<file path="config.mk">
export PLATFORM = asap7
export DESIGN_NAME = iir_mac_sched_flat
export DESIGN_NICKNAME = d
export VERILOG_FILES = /design/src/rtl/iir_mac_sched_pkg.sv /design/src/rtl/iir_mac_sched_if.sv /design/src/rtl/iir_mac_sched_fs_sync_edge.sv /design/src/rtl/iir_mac_sched.sv /design/src/flat_wrapper.sv
export SDC_FILE = /design/constraint.sdc
export NUM_CORES = 1
export LEC_CHECK = 0
export ABC_AREA = 1
export BUFFER_PORTS_ARGS = -buffer_cell BUFx2_ASAP7_75t_R
export CORE_UTILIZATION = 45
export CORNER = WC
export DETAILED_ROUTE_END_ITERATION = 8
export HOLD_SLACK_MARGIN = 8.0
export PLACE_DENSITY = 0.64
export SLEW_MARGIN = 15
export SYNTH_ARGS = -nofsm -noshare
export SYNTH_HDL_FRONTEND = slang
export SYNTH_SLANG_ARGS = --single-unit
export TNS_END_PERCENT = 10
</file>
<file path="constraint.sdc">
# times in ps, capacitances in fF
create_clock -name clk -period 700 [get_ports clk]
set_clock_uncertainty 10 [all_clocks]
set_input_delay 140 -clock clk [delete_from_list [all_inputs] [get_ports clk]]
set_output_delay 140 -clock clk [all_outputs]
set_load 0.5 [all_outputs]
</file>
<file path="src/rtl/iir_mac_sched_pkg.sv">
// Shared types and constants for the IIR MAC sequencer.
package iir_sched_pkg;

  typedef enum logic [2:0] {
    S_IDLE,
    S_DEN,
    S_SUMA,
    S_NUM,
    S_OUT,
    S_SHIFT
  } sched_state_t;

  localparam int DEN_TAPS   = 4;
  localparam int NUM_TAPS   = 5;
  localparam int CYC_PER_CH = 12;

  // Taps whose product is subtracted rather than added
  localparam logic [4:0] SUB_MASK = 5'b01010;

  function automatic logic tap_is_sub(input logic [2:0] tap);
    logic [7:0] mask_ext;
    mask_ext = {3'b000, SUB_MASK};
    return mask_ext[tap];
  endfunction

endpackage

</file>
<file path="src/rtl/iir_mac_sched_if.sv">
// Control/config bundle between the sequencer (master) and the MAC datapath (slave).
interface iir_mac_sched_if #(
  parameter int CHW = 2,
  parameter int BW  = 2
);
  logic           f_s;
  logic           en;
  logic           cfg_bank_req;
  logic [BW-1:0]  cfg_bank_sel;
  logic           ovr_clr;
  logic [CHW-1:0] ch_sel;
  logic [2:0]     tap_sel;
  logic           num_sel;
  logic           mac_clr;
  logic           mac_en;
  logic           mac_sub;
  logic           suma_we;
  logic           dout_we;
  logic           sr_shift;
  logic [BW-1:0]  bank_act;
  logic           busy;
  logic           frame_done;
  logic           overrun;
  logic           ovr_flag;

  modport master (
    input  f_s, en, cfg_bank_req, cfg_bank_sel, ovr_clr,
    output ch_sel, tap_sel, num_sel, mac_clr, mac_en, mac_sub, suma_we,
           dout_we, sr_shift, bank_act, busy, frame_done, overrun, ovr_flag
  );

  modport slave (
    output f_s, en, cfg_bank_req, cfg_bank_sel, ovr_clr,
    input  ch_sel, tap_sel, num_sel, mac_clr, mac_en, mac_sub, suma_we,
           dout_we, sr_shift, bank_act, busy, frame_done, overrun, ovr_flag
  );
endinterface

</file>
<file path="src/rtl/iir_mac_sched_fs_sync_edge.sv">
// Two-flop synchronizer for the sample strobe plus a registered rising-edge pulse.
module fs_sync_edge (
  input  logic clk,
  input  logic rst,
  input  logic async_in,
  output logic rise_out
);
  logic sync_ff1;
  logic sync_ff2;
  logic prev;

  // Synchronize, remember the previous level, and register the edge pulse
  always_ff @(posedge clk or negedge rst) begin
    if (!rst) begin
      sync_ff1 <= 1'b0;
      sync_ff2 <= 1'b0;
      prev     <= 1'b0;
      rise_out <= 1'b0;
    end else begin
      sync_ff1 <= async_in;
      sync_ff2 <= sync_ff1;
      prev     <= sync_ff2;
      rise_out <= sync_ff2 & ~prev;
    end
  end
endmodule

</file>
<file path="src/rtl/iir_mac_sched.sv">
// Frame sequencer for a shared DF-II biquad-pair MAC: steps every channel through
// denominator taps, sum_a write, numerator taps, output write and delay-line shift.
// Bank changes are deferred to frame start; strobes arriving mid-frame are flagged.
module iir_mac_sched
  import iir_sched_pkg::*;
#(
  parameter int CH    = 4,
  parameter int CHW   = 2,
  parameter int BANKS = 4,
  parameter int BW    = 2
) (
  input logic            clk,
  input logic            rst,
  iir_mac_sched_if.master bus
);
  localparam logic [CHW-1:0] LAST_CH = CHW'(CH - 1);

  sched_state_t   state;
  logic           fs_rise;
  logic [CHW-1:0] ch;
  logic [2:0]     tap;
  logic           num_sel;
  logic           mac_clr;
  logic           mac_en;
  logic           mac_sub;
  logic           suma_we;
  logic           dout_we;
  logic           sr_shift;
  logic [BW-1:0]  bank_act;
  logic [BW-1:0]  bank_pend;
  logic           pend_valid;
  logic           busy;
  logic           frame_done;
  logic           overrun;
  logic           ovr_flag;
  logic           req_ok;

  fs_sync_edge u_fs_sync (
    .clk      (clk),
    .rst      (rst),
    .async_in (bus.f_s),
    .rise_out (fs_rise)
  );

  // Requests naming a bank that does not exist are dropped
  assign req_ok = bus.cfg_bank_req && (int'(bus.cfg_bank_sel) < BANKS);

  // Sequencer FSM with registered control strobes, bank staging and overrun tracking
  always_ff @(posedge clk or negedge rst) begin
    if (!rst) begin
      state      <= S_IDLE;
      ch         <= '0;
      tap        <= '0;
      num_sel    <= 1'b0;
      mac_clr    <= 1'b0;
      mac_en     <= 1'b0;
      mac_sub    <= 1'b0;
      suma_we    <= 1'b0;
      dout_we    <= 1'b0;
      sr_shift   <= 1'b0;
      bank_act   <= '0;
      bank_pend  <= '0;
      pend_valid <= 1'b0;
      busy       <= 1'b0;
      frame_done <= 1'b0;
      overrun    <= 1'b0;
      ovr_flag   <= 1'b0;
    end else begin
      mac_clr    <= 1'b0;
      mac_en     <= 1'b0;
      mac_sub    <= 1'b0;
      suma_we    <= 1'b0;
      dout_we    <= 1'b0;
      sr_shift   <= 1'b0;
      frame_done <= 1'b0;
      overrun    <= fs_rise && (state != S_IDLE);
      ovr_flag   <= (fs_rise && (state != S_IDLE)) || (ovr_flag && !bus.ovr_clr);

      case (state)
        S_IDLE: begin
          if (fs_rise && bus.en) begin
            state   <= S_DEN;
            ch      <= '0;
            tap     <= 3'd1;
            num_sel <= 1'b0;
            mac_en  <= 1'b1;
            mac_clr <= 1'b1;
            mac_sub <= tap_is_sub(3'd1);
            busy    <= 1'b1;
            if (pend_valid) bank_act <= bank_pend;
            pend_valid <= 1'b0;
          end
        end
        S_DEN: begin
          if (tap == 3'(DEN_TAPS)) begin
            state   <= S_SUMA;
            suma_we <= 1'b1;
          end else begin
            tap     <= tap + 3'd1;
            mac_en  <= 1'b1;
            mac_sub <= tap_is_sub(tap + 3'd1);
          end
        end
        S_SUMA: begin
          state   <= S_NUM;
          tap     <= 3'd0;
          num_sel <= 1'b1;
          mac_en  <= 1'b1;
          mac_clr <= 1'b1;
          mac_sub <= tap_is_sub(3'd0);
        end
        S_NUM: begin
          if (tap == 3'(NUM_TAPS - 1)) begin
            state   <= S_OUT;
            dout_we <= 1'b1;
          end else begin
            tap     <= tap + 3'd1;
            mac_en  <= 1'b1;
            mac_sub <= tap_is_sub(tap + 3'd1);
          end
        end
        S_OUT: begin
          state      <= S_SHIFT;
          sr_shift   <= 1'b1;
          frame_done <= (ch == LAST_CH);
        end
        S_SHIFT: begin
          if (ch == LAST_CH) begin
            state <= S_IDLE;
            busy  <= 1'b0;
          end else begin
            state   <= S_DEN;
            ch      <= ch + CHW'(1);
            tap     <= 3'd1;
            num_sel <= 1'b0;
            mac_en  <= 1'b1;
            mac_clr <= 1'b1;
            mac_sub <= tap_is_sub(3'd1);
          end
        end
        default: begin
          state <= S_IDLE;
          busy  <= 1'b0;
        end
      endcase

      // A request in the frame-start cycle is staged for the following frame
      if (req_ok) begin
        bank_pend  <= bus.cfg_bank_sel;
        pend_valid <= 1'b1;
      end
    end
  end

  assign bus.ch_sel     = ch;
  assign bus.tap_sel    = tap;
  assign bus.num_sel    = num_sel;
  assign bus.mac_clr    = mac_clr;
  assign bus.mac_en     = mac_en;
  assign bus.mac_sub    = mac_sub;
  assign bus.suma_we    = suma_we;
  assign bus.dout_we    = dout_we;
  assign bus.sr_shift   = sr_shift;
  assign bus.bank_act   = bank_act;
  assign bus.busy       = busy;
  assign bus.frame_done = frame_done;
  assign bus.overrun    = overrun;
  assign bus.ovr_flag   = ovr_flag;
endmodule

</file>
<file path="src/flat_wrapper.sv">
// flat-port wrapper written by rule: the top's interface ports become plain ports
module iir_mac_sched_flat import iir_sched_pkg::*;
#(
  parameter int CH    = 4,
  parameter int CHW   = 2,
  parameter int BANKS = 4,
  parameter int BW    = 2
)
  (clk, rst, bus_f_s, bus_en, bus_cfg_bank_req, bus_cfg_bank_sel, bus_ovr_clr, bus_ch_sel, bus_tap_sel, bus_num_sel, bus_mac_clr, bus_mac_en, bus_mac_sub, bus_suma_we, bus_dout_we, bus_sr_shift, bus_bank_act, bus_busy, bus_frame_done, bus_overrun, bus_ovr_flag);
  iir_mac_sched_if #(.CHW(CHW), .BW(BW)) bus_i ();
  input logic clk;
  input logic rst;
  input wire logic [$bits(bus_i.f_s)-1:0] bus_f_s;
  input wire logic [$bits(bus_i.en)-1:0] bus_en;
  input wire logic [$bits(bus_i.cfg_bank_req)-1:0] bus_cfg_bank_req;
  input wire logic [$bits(bus_i.cfg_bank_sel)-1:0] bus_cfg_bank_sel;
  input wire logic [$bits(bus_i.ovr_clr)-1:0] bus_ovr_clr;
  output wire logic [$bits(bus_i.ch_sel)-1:0] bus_ch_sel;
  output wire logic [$bits(bus_i.tap_sel)-1:0] bus_tap_sel;
  output wire logic [$bits(bus_i.num_sel)-1:0] bus_num_sel;
  output wire logic [$bits(bus_i.mac_clr)-1:0] bus_mac_clr;
  output wire logic [$bits(bus_i.mac_en)-1:0] bus_mac_en;
  output wire logic [$bits(bus_i.mac_sub)-1:0] bus_mac_sub;
  output wire logic [$bits(bus_i.suma_we)-1:0] bus_suma_we;
  output wire logic [$bits(bus_i.dout_we)-1:0] bus_dout_we;
  output wire logic [$bits(bus_i.sr_shift)-1:0] bus_sr_shift;
  output wire logic [$bits(bus_i.bank_act)-1:0] bus_bank_act;
  output wire logic [$bits(bus_i.busy)-1:0] bus_busy;
  output wire logic [$bits(bus_i.frame_done)-1:0] bus_frame_done;
  output wire logic [$bits(bus_i.overrun)-1:0] bus_overrun;
  output wire logic [$bits(bus_i.ovr_flag)-1:0] bus_ovr_flag;
  assign bus_i.f_s = bus_f_s;
  assign bus_i.en = bus_en;
  assign bus_i.cfg_bank_req = bus_cfg_bank_req;
  assign bus_i.cfg_bank_sel = bus_cfg_bank_sel;
  assign bus_i.ovr_clr = bus_ovr_clr;
  assign bus_ch_sel = bus_i.ch_sel;
  assign bus_tap_sel = bus_i.tap_sel;
  assign bus_num_sel = bus_i.num_sel;
  assign bus_mac_clr = bus_i.mac_clr;
  assign bus_mac_en = bus_i.mac_en;
  assign bus_mac_sub = bus_i.mac_sub;
  assign bus_suma_we = bus_i.suma_we;
  assign bus_dout_we = bus_i.dout_we;
  assign bus_sr_shift = bus_i.sr_shift;
  assign bus_bank_act = bus_i.bank_act;
  assign bus_busy = bus_i.busy;
  assign bus_frame_done = bus_i.frame_done;
  assign bus_overrun = bus_i.overrun;
  assign bus_ovr_flag = bus_i.ovr_flag;
  iir_mac_sched #(.CH(CH), .CHW(CHW), .BANKS(BANKS), .BW(BW)) u_core (.clk(clk), .rst(rst), .bus(bus_i));
endmodule
</file>
==> parameters.txt, run 1 <==
Parameter                              Value

Worst hold path
  Worst hold path type ... in2reg

CTS
  Number of buffers added by the clock tree synthesis step ... 3
  Worst-path clk slew ... about 77 ps
  Number of buffers on the longest clock path ... 2
  Clock Sink Count ... 28
  Clock latency on the worst-skew pair ... 79 ps
  Hold-fix buffers at CTS ... 0
  TritonCTS clock tree ... built
  Buffer count from post-CTS setup fixing ... 0
  Clk root buf ... BUFx2_ASAP7_75t_R
  Maximum level of the CTS H-tree ... 1
  Post-cts gate resize count ... 0

Timing
  Ratio of final minimum period to clock period ... 0.6395
  Tightest Pin Transition ... between 200 and 250 ps
  Total setup violations reported at the end of the flow ... 0
  Maximum clock frequency ... about 2200 MHz
  Setup repair after global routing missed its margin ... false
  Slew margin rel. ... 0.3668
  Crit path time final ... between 400 and 500 ps
  Number of hold violations in the final report ... 0
  Total negative setup slack ... 0 ps
  Max-slew violation total from the final report ... 0

Yosys
  Count of yosys warnings during synthesis ... 1
  Share of the yosys chip area belonging to registers ... 0.5112
  Area of the mapped netlist ... between 20 and 25 um2
  Commonest cells post-synth ... DFFASRHQNx1_ASAP7_75t_R (28), INVx1_ASAP7_75t_R (25), AO21x1_ASAP7_75t_R (10), NOR2x1_ASAP7_75t_R (10), OAI21x1_ASAP7_75t_R (7)
  Number of synthesized register bits ... 28
  Dominant cell by count in the synthesized netlist ... DFFASRHQNx1_ASAP7_75t_R
  Avg Synthesized Cell Area ... around 0.16 um2
  Post-synthesis cell count ... between 100 and 150
  Proportion of netlist area held by the largest area contributor ... 0.5112
  FFs w/ async S/R, synth ... 1.000
  Post-synth cell types ... 26
  Most common flop cell mapped by yosys ... DFFASRHQNx1_ASAP7_75t_R
  Cell types occupying the most area after synthesis ... DFFASRHQNx1_ASAP7_75t_R (51%), INVx1_ASAP7_75t_R (5.3%), AO21x1_ASAP7_75t_R (4.2%)
  Cell type contributing the most total cell area after synthesis ... DFFASRHQNx1_ASAP7_75t_R

Final layout
  Final Net Count ... around 190
  Area growth from synthesis to layout ... 18.82%
  Fill cells ... 245
  Diode count ... 0
  Non-Filler Instances ... ~230
  Share of post-route cells with drive strength above 1 ... 0.2880

Setup path
  Arrival time reported for the critical path endpoint ... just under 500 ps
  Critical path capture point type ... flop
  Critical path's largest stage delay ... 183 ps
  Required arrival time at the worst endpoint ... approximately 730 ps
  Worst-path maximum fanout ... 10
  Critical path start-end classification ... reg2reg
  Master of the slowest instance on the critical path ... DFFASRHQNx1_ASAP7_75t_R
  Crit path top cell by count ... NOR2x2_ASAP7_75t_R
  Critical path startpoint category ... flop
  Ordered list of cells on the worst path ... NOR2x2 > NAND2x2 > INVx3 > NOR2x2 > NAND2x1 > OAI21x1

Route
  Mean number of vias per cell ... around 5.1
  Drc violations ... 0
  Violation count after the first detailed-routing iteration ... 42
  DR pass1 iterations ... 3
  Vias ... approximately 1200
  DRT antenna net count ... 0
  Total Routed Length ... between 300 and 400 um
  Average wire per standard cell ... between 1 and 1.5 um

Global routing
  Global-route wire length before repair ... around 530 um
  Vias in the first global route ... about 1200
  Total overflow reported by the global router ... 0
  Largest net degree at the start of global routing ... 29
  Global-route total usage across every layer ... 0.05309

Floorplan
  Die boundary width ... just under 9 um
  Die Area ... between 70 and 80 um2
  Core region area ... between 40 and 50 um2
  Initial core utilization ... 0.4747
  I/O pin cnt ... 26
  Vert. Die Dim ... ~9 um
  Std cell rows ... 24

Power and ir drop
  Static power due to leakage ... 0.2069 uW
  Total power divided by cell area ... 6610 nW/um2
  Largest vdd supply drop ... 1.564 mV

Placed design
  Post-detail-place hpwl ... 253.5 um
  Post-Place Cells ... between 200 and 250
  IO buf count ... 25
  Routability congestion estimate ... between 0.5 and 0.6

Job
  Max Cap Viol ... 0

Status
  Outcome ... finished, final reports clean
-- state kept, by name, summed over array words and instances (netlist names), 2 cells and up --
register	count
u_core.bus.tap_sel	3
u_core.state	3
u_core.bank_pend	2
u_core.bus.bank_act	2
u_core.bus.ch_sel	2
-- worst max-delay path: cells and delay by family, from the launching register on --
family,cells,cell delay (ps)
and+or+nand+nor,4,175
AOI/OAI and AO/OA,1,13
buffers and inverters,1,28
DFF,1,183
-- kinds of logic after synthesis --
kind of cell           count (synthesis)  synth area share
AOI/OAI and AO/OA                     24            0.1201
buffers and inverters                 32            0.1081
DFF                                   28            0.5112
other                                  1          0.002107
and+or+nand+nor                       46            0.2584
-- routing by layer --
layer | track usage | vias up | part of all wire | routed length (um)
M5 | 0.02132 | 0 | 0.045 | 14
M1 | - | 479 | - | -
M4 | 0.01555 | 15 | 0.067 | 21
M7 | 0 | - | 0 | 0
M3 | 0.1068 | 40 | 0.50 | 155
M6 | 0 | 0 | 0 | 0
M2 | 0.1156 | 651 | 0.38 | 120
-- path summary, 6_finish.rpt --
| path | from | end | slack (ps) | depth (start not counted) |
|---|---|---|---|---|
| max | u_core.state[0] | u_core.state[1] | 252 | 6 |
| min | bus_f_s | u_core.u_fs_sync.sync_ff1 | 35 | 1 |
| max reg2reg | u_core.state[0] | u_core.state[1] | 252 | 6 |
| min reg2reg | u_core.u_fs_sync.sync_ff1 | u_core.u_fs_sync.sync_ff2 | 58 | 1 |
| max in group asynchronous | rst | u_core.bus.ch_sel[0] | 561 | 1 |
| min in group asynchronous | rst | u_core.bus.num_sel | 71 | 1 |
-- placed cells by master (no fill, tap or decap) --
cell / instances
NAND2x2_ASAP7_75t_R: 4
OR4x1_ASAP7_75t_R: 1
NOR2x1_ASAP7_75t_R: 10
INVx3_ASAP7_75t_R: 2
NAND3x2_ASAP7_75t_R: 2
OAI21x1_ASAP7_75t_R: 7
OA21x2_ASAP7_75t_R: 3
NAND3x1_ASAP7_75t_R: 3
INVx1_ASAP7_75t_R: 25
DFFASRHQNx1_ASAP7_75t_R: 28
INVx8_ASAP7_75t_R: 1
AND3x1_ASAP7_75t_R: 6
AOI21x1_ASAP7_75t_R: 3
NAND2x1_ASAP7_75t_R: 6
AND4x1_ASAP7_75t_R: 1
AND2x2_ASAP7_75t_R: 6
NOR3x2_ASAP7_75t_R: 1
NOR2x2_ASAP7_75t_R: 3
INVx4_ASAP7_75t_R: 1
OA22x2_ASAP7_75t_R: 1
NOR3x1_ASAP7_75t_R: 1
OR3x1_ASAP7_75t_R: 2
TIEHIx1_ASAP7_75t_R: 28
INVx2_ASAP7_75t_R: 1
BUFx2_ASAP7_75t_R: 28
AO21x1_ASAP7_75t_R: 10
-- cell type report --
cell class	instances	area, um2	share of cell area
Clock buffer	3	0.2187	0.008865
Tap cell	48	1.400	0.05674
Inverter	29	1.458	0.05910
Clock inverter	1	0.07290	0.002955
Tie cell	28	1.225	0.04965
Timing Repair Buffer	25	1.823	0.07388
Multi-Input combinational cell	70	7.859	0.3186
Sequential cell	28	10.61	0.4303
-- where the power goes --
part           switching, uW  total [uW]  internal [uW]
logic                   46.8        85.0           38.0
registers               14.3        63.1           48.8
clock network           10.9        15.0           4.03
-- through the flow --
step           power [uW]  instance area, um2  setup slack, ps    util  hold WS, ps
2_1_floorplan       140.2               21.94            353.4       -        57.23
3_5_place_dp        150.0               24.38            260.5  0.5573        62.45
6_report            163.1               24.67            252.4  0.5640        35.15
3_3_place_gp        148.8               24.38            262.0  0.5573        59.89
4_1_cts             164.5               24.67            253.0  0.5640        35.83
5_1_grt             170.8               24.67            233.1  0.5640        28.94
No activity file was read; power rests on OpenSTA's default activity.
==> run 2: changes to the inputs <==
ABC_AREA = 0   (was 1)
PLACE_DENSITY = 0.67   (was 0.64)
clock period = 400 ps   (was 700 ps; I/O delays follow)
==> run 2 against run 1 <==
Net effect:
- clock power increased by 71%
- combinational power grew 17%
- power rose by 32%
- via count increased by 4.0%
- sequential cell count stayed put
- setup slack got worse by 230 ps
- core utilization up 2.7 points
- critical path type is now reg2out
- largest cell class unchanged
- area after synthesis decreased by 9.6%
- wire length is the same
- final cell count unchanged
- die area decreased by 7.4%
- sequential share of layout area is 2.0 points higher
==> parameters.txt, run 2 <==
Parameter                              Value

Yosys
  Post-synthesis cell count ... 124 (-5.3%)
  Count of yosys warnings during synthesis ... 1 (unchanged)
  Cell type contributing the most total cell area after synthesis ... DFFASRHQNx1_ASAP7_75t_R
  Share of the yosys chip area belonging to registers ... 0.5652 (+0.05398)
  Dominant cell by count in the synthesized netlist ... INVx1_ASAP7_75t_R
  Most common flop cell mapped by yosys ... DFFASRHQNx1_ASAP7_75t_R
  Cell types occupying the most area after synthesis ... DFFASRHQNx1_ASAP7_75t_R (57%), INVx1_ASAP7_75t_R (6.8%), AND2x2_ASAP7_75t_R (3.3%)
  Proportion of netlist area held by the largest area contributor ... 0.5652 (+0.05398)
  Commonest cells post-synth ... INVx1_ASAP7_75t_R (29), DFFASRHQNx1_ASAP7_75t_R (28), AND2x2_ASAP7_75t_R (7)
  Avg Synthesized Cell Area ... 0.1514 um2 (-4.4%)
  Area of the mapped netlist ... 18.78 um2 (-9.6%)
  Number of synthesized register bits ... 28 (unchanged)
  FFs w/ async S/R, synth ... 1.000 (unchanged)
  Post-synth cell types ... 29 (+12%)

Setup path
  Critical path's largest stage delay ... 132 ps (-52 ps)
  Critical path buffer and inverter count ... 2 (+1)
  Critical path startpoint category ... flop
  Master of the slowest instance on the critical path ... DFFASRHQNx1_ASAP7_75t_R
  Ordered list of cells on the worst path ... INVx1 > BUFx2
  Arrival time reported for the critical path endpoint ... 288 ps (-192 ps)
  R2r worst-path depth ... 4 (-2)
  Critical path's top delay family ... flip-flops
  Slack of the worst reg-to-reg path ... 31 ps (-222 ps)
  Required arrival time at the worst endpoint ... 310 ps (-423 ps)
  Reg-to-reg startpoint ... u_core.state[0]
  Critical path start-end classification ... reg2out
  Worst R2R End ... u_core.bus.mac_sub
  Worst-path maximum fanout ... 6 (-4)
  Critical path capture point type ... primary output

Global routing
  Largest net degree at the start of global routing ... 29 (unchanged)
  Total overflow reported by the global router ... 0 (unchanged)
  Vias in the first global route ... 1243 (+7.6%)
  Global-route total usage across every layer ... 0.05972 (+0.006626)
  Global-route wire length before repair ... 529 um (+0.57%)

Final layout
  Leading cell type in the layout, fill and taps excluded ... BUFx2_ASAP7_75t_R
  Multi-input gate area in the final layout ... 6.182 um2 (-21%)
  Highest-count cells in the layout ignoring fill and taps ... BUFx2_ASAP7_75t_R (38), INVx1_ASAP7_75t_R (29), DFFASRHQNx1_ASAP7_75t_R (28), TIEHIx1_ASAP7_75t_R (28), AND2x2_ASAP7_75t_R (7)
  Fill cells ... 211 (-14%)
  Share of post-route cells with drive strength above 1 ... 0.3548 (+0.06680)
  Final Net Count ... 195 (+1.0%)
  Final cell area excluding filler cells ... 23.59 um2 (-4.4%)
  Area growth from synthesis to layout ... 25.62%
  Diode count ... 0 (unchanged)
  Area taken by flip-flops and latches ... 10.61 um2 (unchanged)

Power and ir drop
  Total power divided by cell area ... 9140 nW/um2 (+38%)
  Static power due to leakage ... 0.2128 uW (+2.9%)
  Largest vdd supply drop ... 3.288 mV (+110%)
  Power Total ... 215.6 uW (+32%)

CTS
  Hold-fix buffers at CTS ... 4 (+4)
  Post-cts gate resize count ... 0 (unchanged)
  Maximum level of the CTS H-tree ... 1 (unchanged)
  Number of buffers on the longest clock path ... 2 (unchanged)
  Clk root buf ... BUFx2_ASAP7_75t_R
  Clock Sink Count ... 28 (unchanged)
  Buffer count from post-CTS setup fixing ... 0 (unchanged)
  TritonCTS clock tree ... built
  Number of buffers added by the clock tree synthesis step ... 3 (unchanged)
  Worst-path clk slew ... 71 ps (-5 ps)
  Clock latency on the worst-skew pair ... 76 ps (-2 ps)

Timing
  Ratio of final minimum period to clock period ... 0.9453
  Total setup violations reported at the end of the flow ... 0 (unchanged)
  Maximum clock frequency ... 2645 MHz
  Number of hold violations in the final report ... 0 (unchanged)
  Tightest Pin Transition ... 184.9 ps (-17.71 ps)
  Worst Setup Slack, final ... 21.89 ps (-230.5 ps)
  Setup repair after global routing missed its margin ... false
  Slew margin rel. ... 0.4221 (+0.05535)
  Total negative setup slack ... 0 ps (unchanged)
  Crit path time final ... around 380 ps
  Max-slew violation total from the final report ... 0 (unchanged)

Floorplan
  Die boundary width ... 8.459 um (-3.8%)
  Die Area ... 71.55 um2 (-7.4%)
  Std cell rows ... 23 (-4.2%)
  Vert. Die Dim ... 8.459 um (-3.8%)
  Core region area ... 39.91 um2 (-8.8%)
  Initial core utilization ... 0.4706 (-0.004076)
  I/O pin cnt ... 26 (unchanged)

Placed design
  Minimum setup slack after placement ... 41.87 ps (-218.7 ps)
  Total cell area at the placement stage ... 22.93 um2 (-5.9%)
  Post-detail-place hpwl ... 243.7 um (-3.9%)
  IO buf count ... 25 (unchanged)
  Routability congestion estimate ... 0.4796 (-4.7%)

Route
  Mean number of vias per cell ... 5.310 (+4.0%)
  Average wire per standard cell ... 1.345 um (unchanged)
  DRT antenna net count ... 0 (unchanged)
  Vias ... 1232 (+4.0%)
  DR pass1 iterations ... 2 (-1)
  Total Routed Length ... 312 um (unchanged)
  Violation count after the first detailed-routing iteration ... 56 (+33%)
  Drc violations ... 0 (unchanged)

Job
  Max Cap Viol ... 0 (unchanged)

Worst hold path
  Worst hold path type ... in2async

Status
  Outcome ... finished, final reports clean
[run 2: worst max-delay path by stage]
| stage | startpoint | to | cells after the start |
|---|---|---|---|
| finish | u_core.bus.tap_sel[0] | bus_tap_sel[0] | 2 |
| global route | u_core.bus.tap_sel[0] | bus_tap_sel[0] | 2 |
| CTS | u_core.bus.tap_sel[0] | bus_tap_sel[0] | 2 |
| detailed placement | u_core.state[2] | u_core.bus.mac_sub | 4 |
| global placement | u_core.state[2] | u_core.bus.mac_sub | 4 |
| floorplan | u_core.state[0] | u_core.bus.tap_sel[2] | 5 |
[run 2: through the flow]
step | util | hold WS [ps] | instances
finish | 0.5912 | 14.22 | 232
global placement | 0.5747 | 59.35 | 223
CTS | 0.5893 | 10.54 | 231
detailed placement | 0.5747 | 60.76 | 223
floorplan | - | 41.75 | 151
global route | 0.5912 | 9.768 | 232
[run 2: report_power, final]
| group | internal [uW] | leakage [uW] | switching (uW) |
|---|---|---|---|
| clock network | 7.04 | 0.00389 | 18.7 |
| registers | 77.7 | 0.0629 | 12.7 |
| logic | 53.4 | 0.146 | 45.8 |
| total | 138 | 0.213 | 77.2 |
[run 2: cell type report]
class | count | area share
Inverter | 31 | 0.05871
Tie cell | 28 | 0.05192
Multi-Input combinational cell | 60 | 0.2621
Clock buffer | 3 | 0.009271
Timing Repair Buffer | 35 | 0.1082
Tap cell | 46 | 0.05686
Sequential cell | 28 | 0.4499
Clock inverter | 1 | 0.003090
[run 2: routing by layer]
metal,wire (um),GRT usage,up-vias
M6,0,0,0
M4,34,0.02341,22
M1,-,-,489
M7,0,0,-
M2,102,0.1178,643
M3,159,0.1274,78
M5,15,0.02394,0
[run 2: kinds of logic (layout without fill, tap and decap cells)]
| kind of cell | count (synthesis) | after routing | share of synthesized area |
|---|---|---|---|
| simple gates | 36 | 36 | 0.1786 |
| xor+xnor | 2 | 2 | 0.01708 |
| other cells | 1 | 28 | 0.002329 |
| buf+inv | 35 | 70 | 0.1033 |
| flops | 28 | 28 | 0.5652 |
| compound gates | 22 | 22 | 0.1335 |
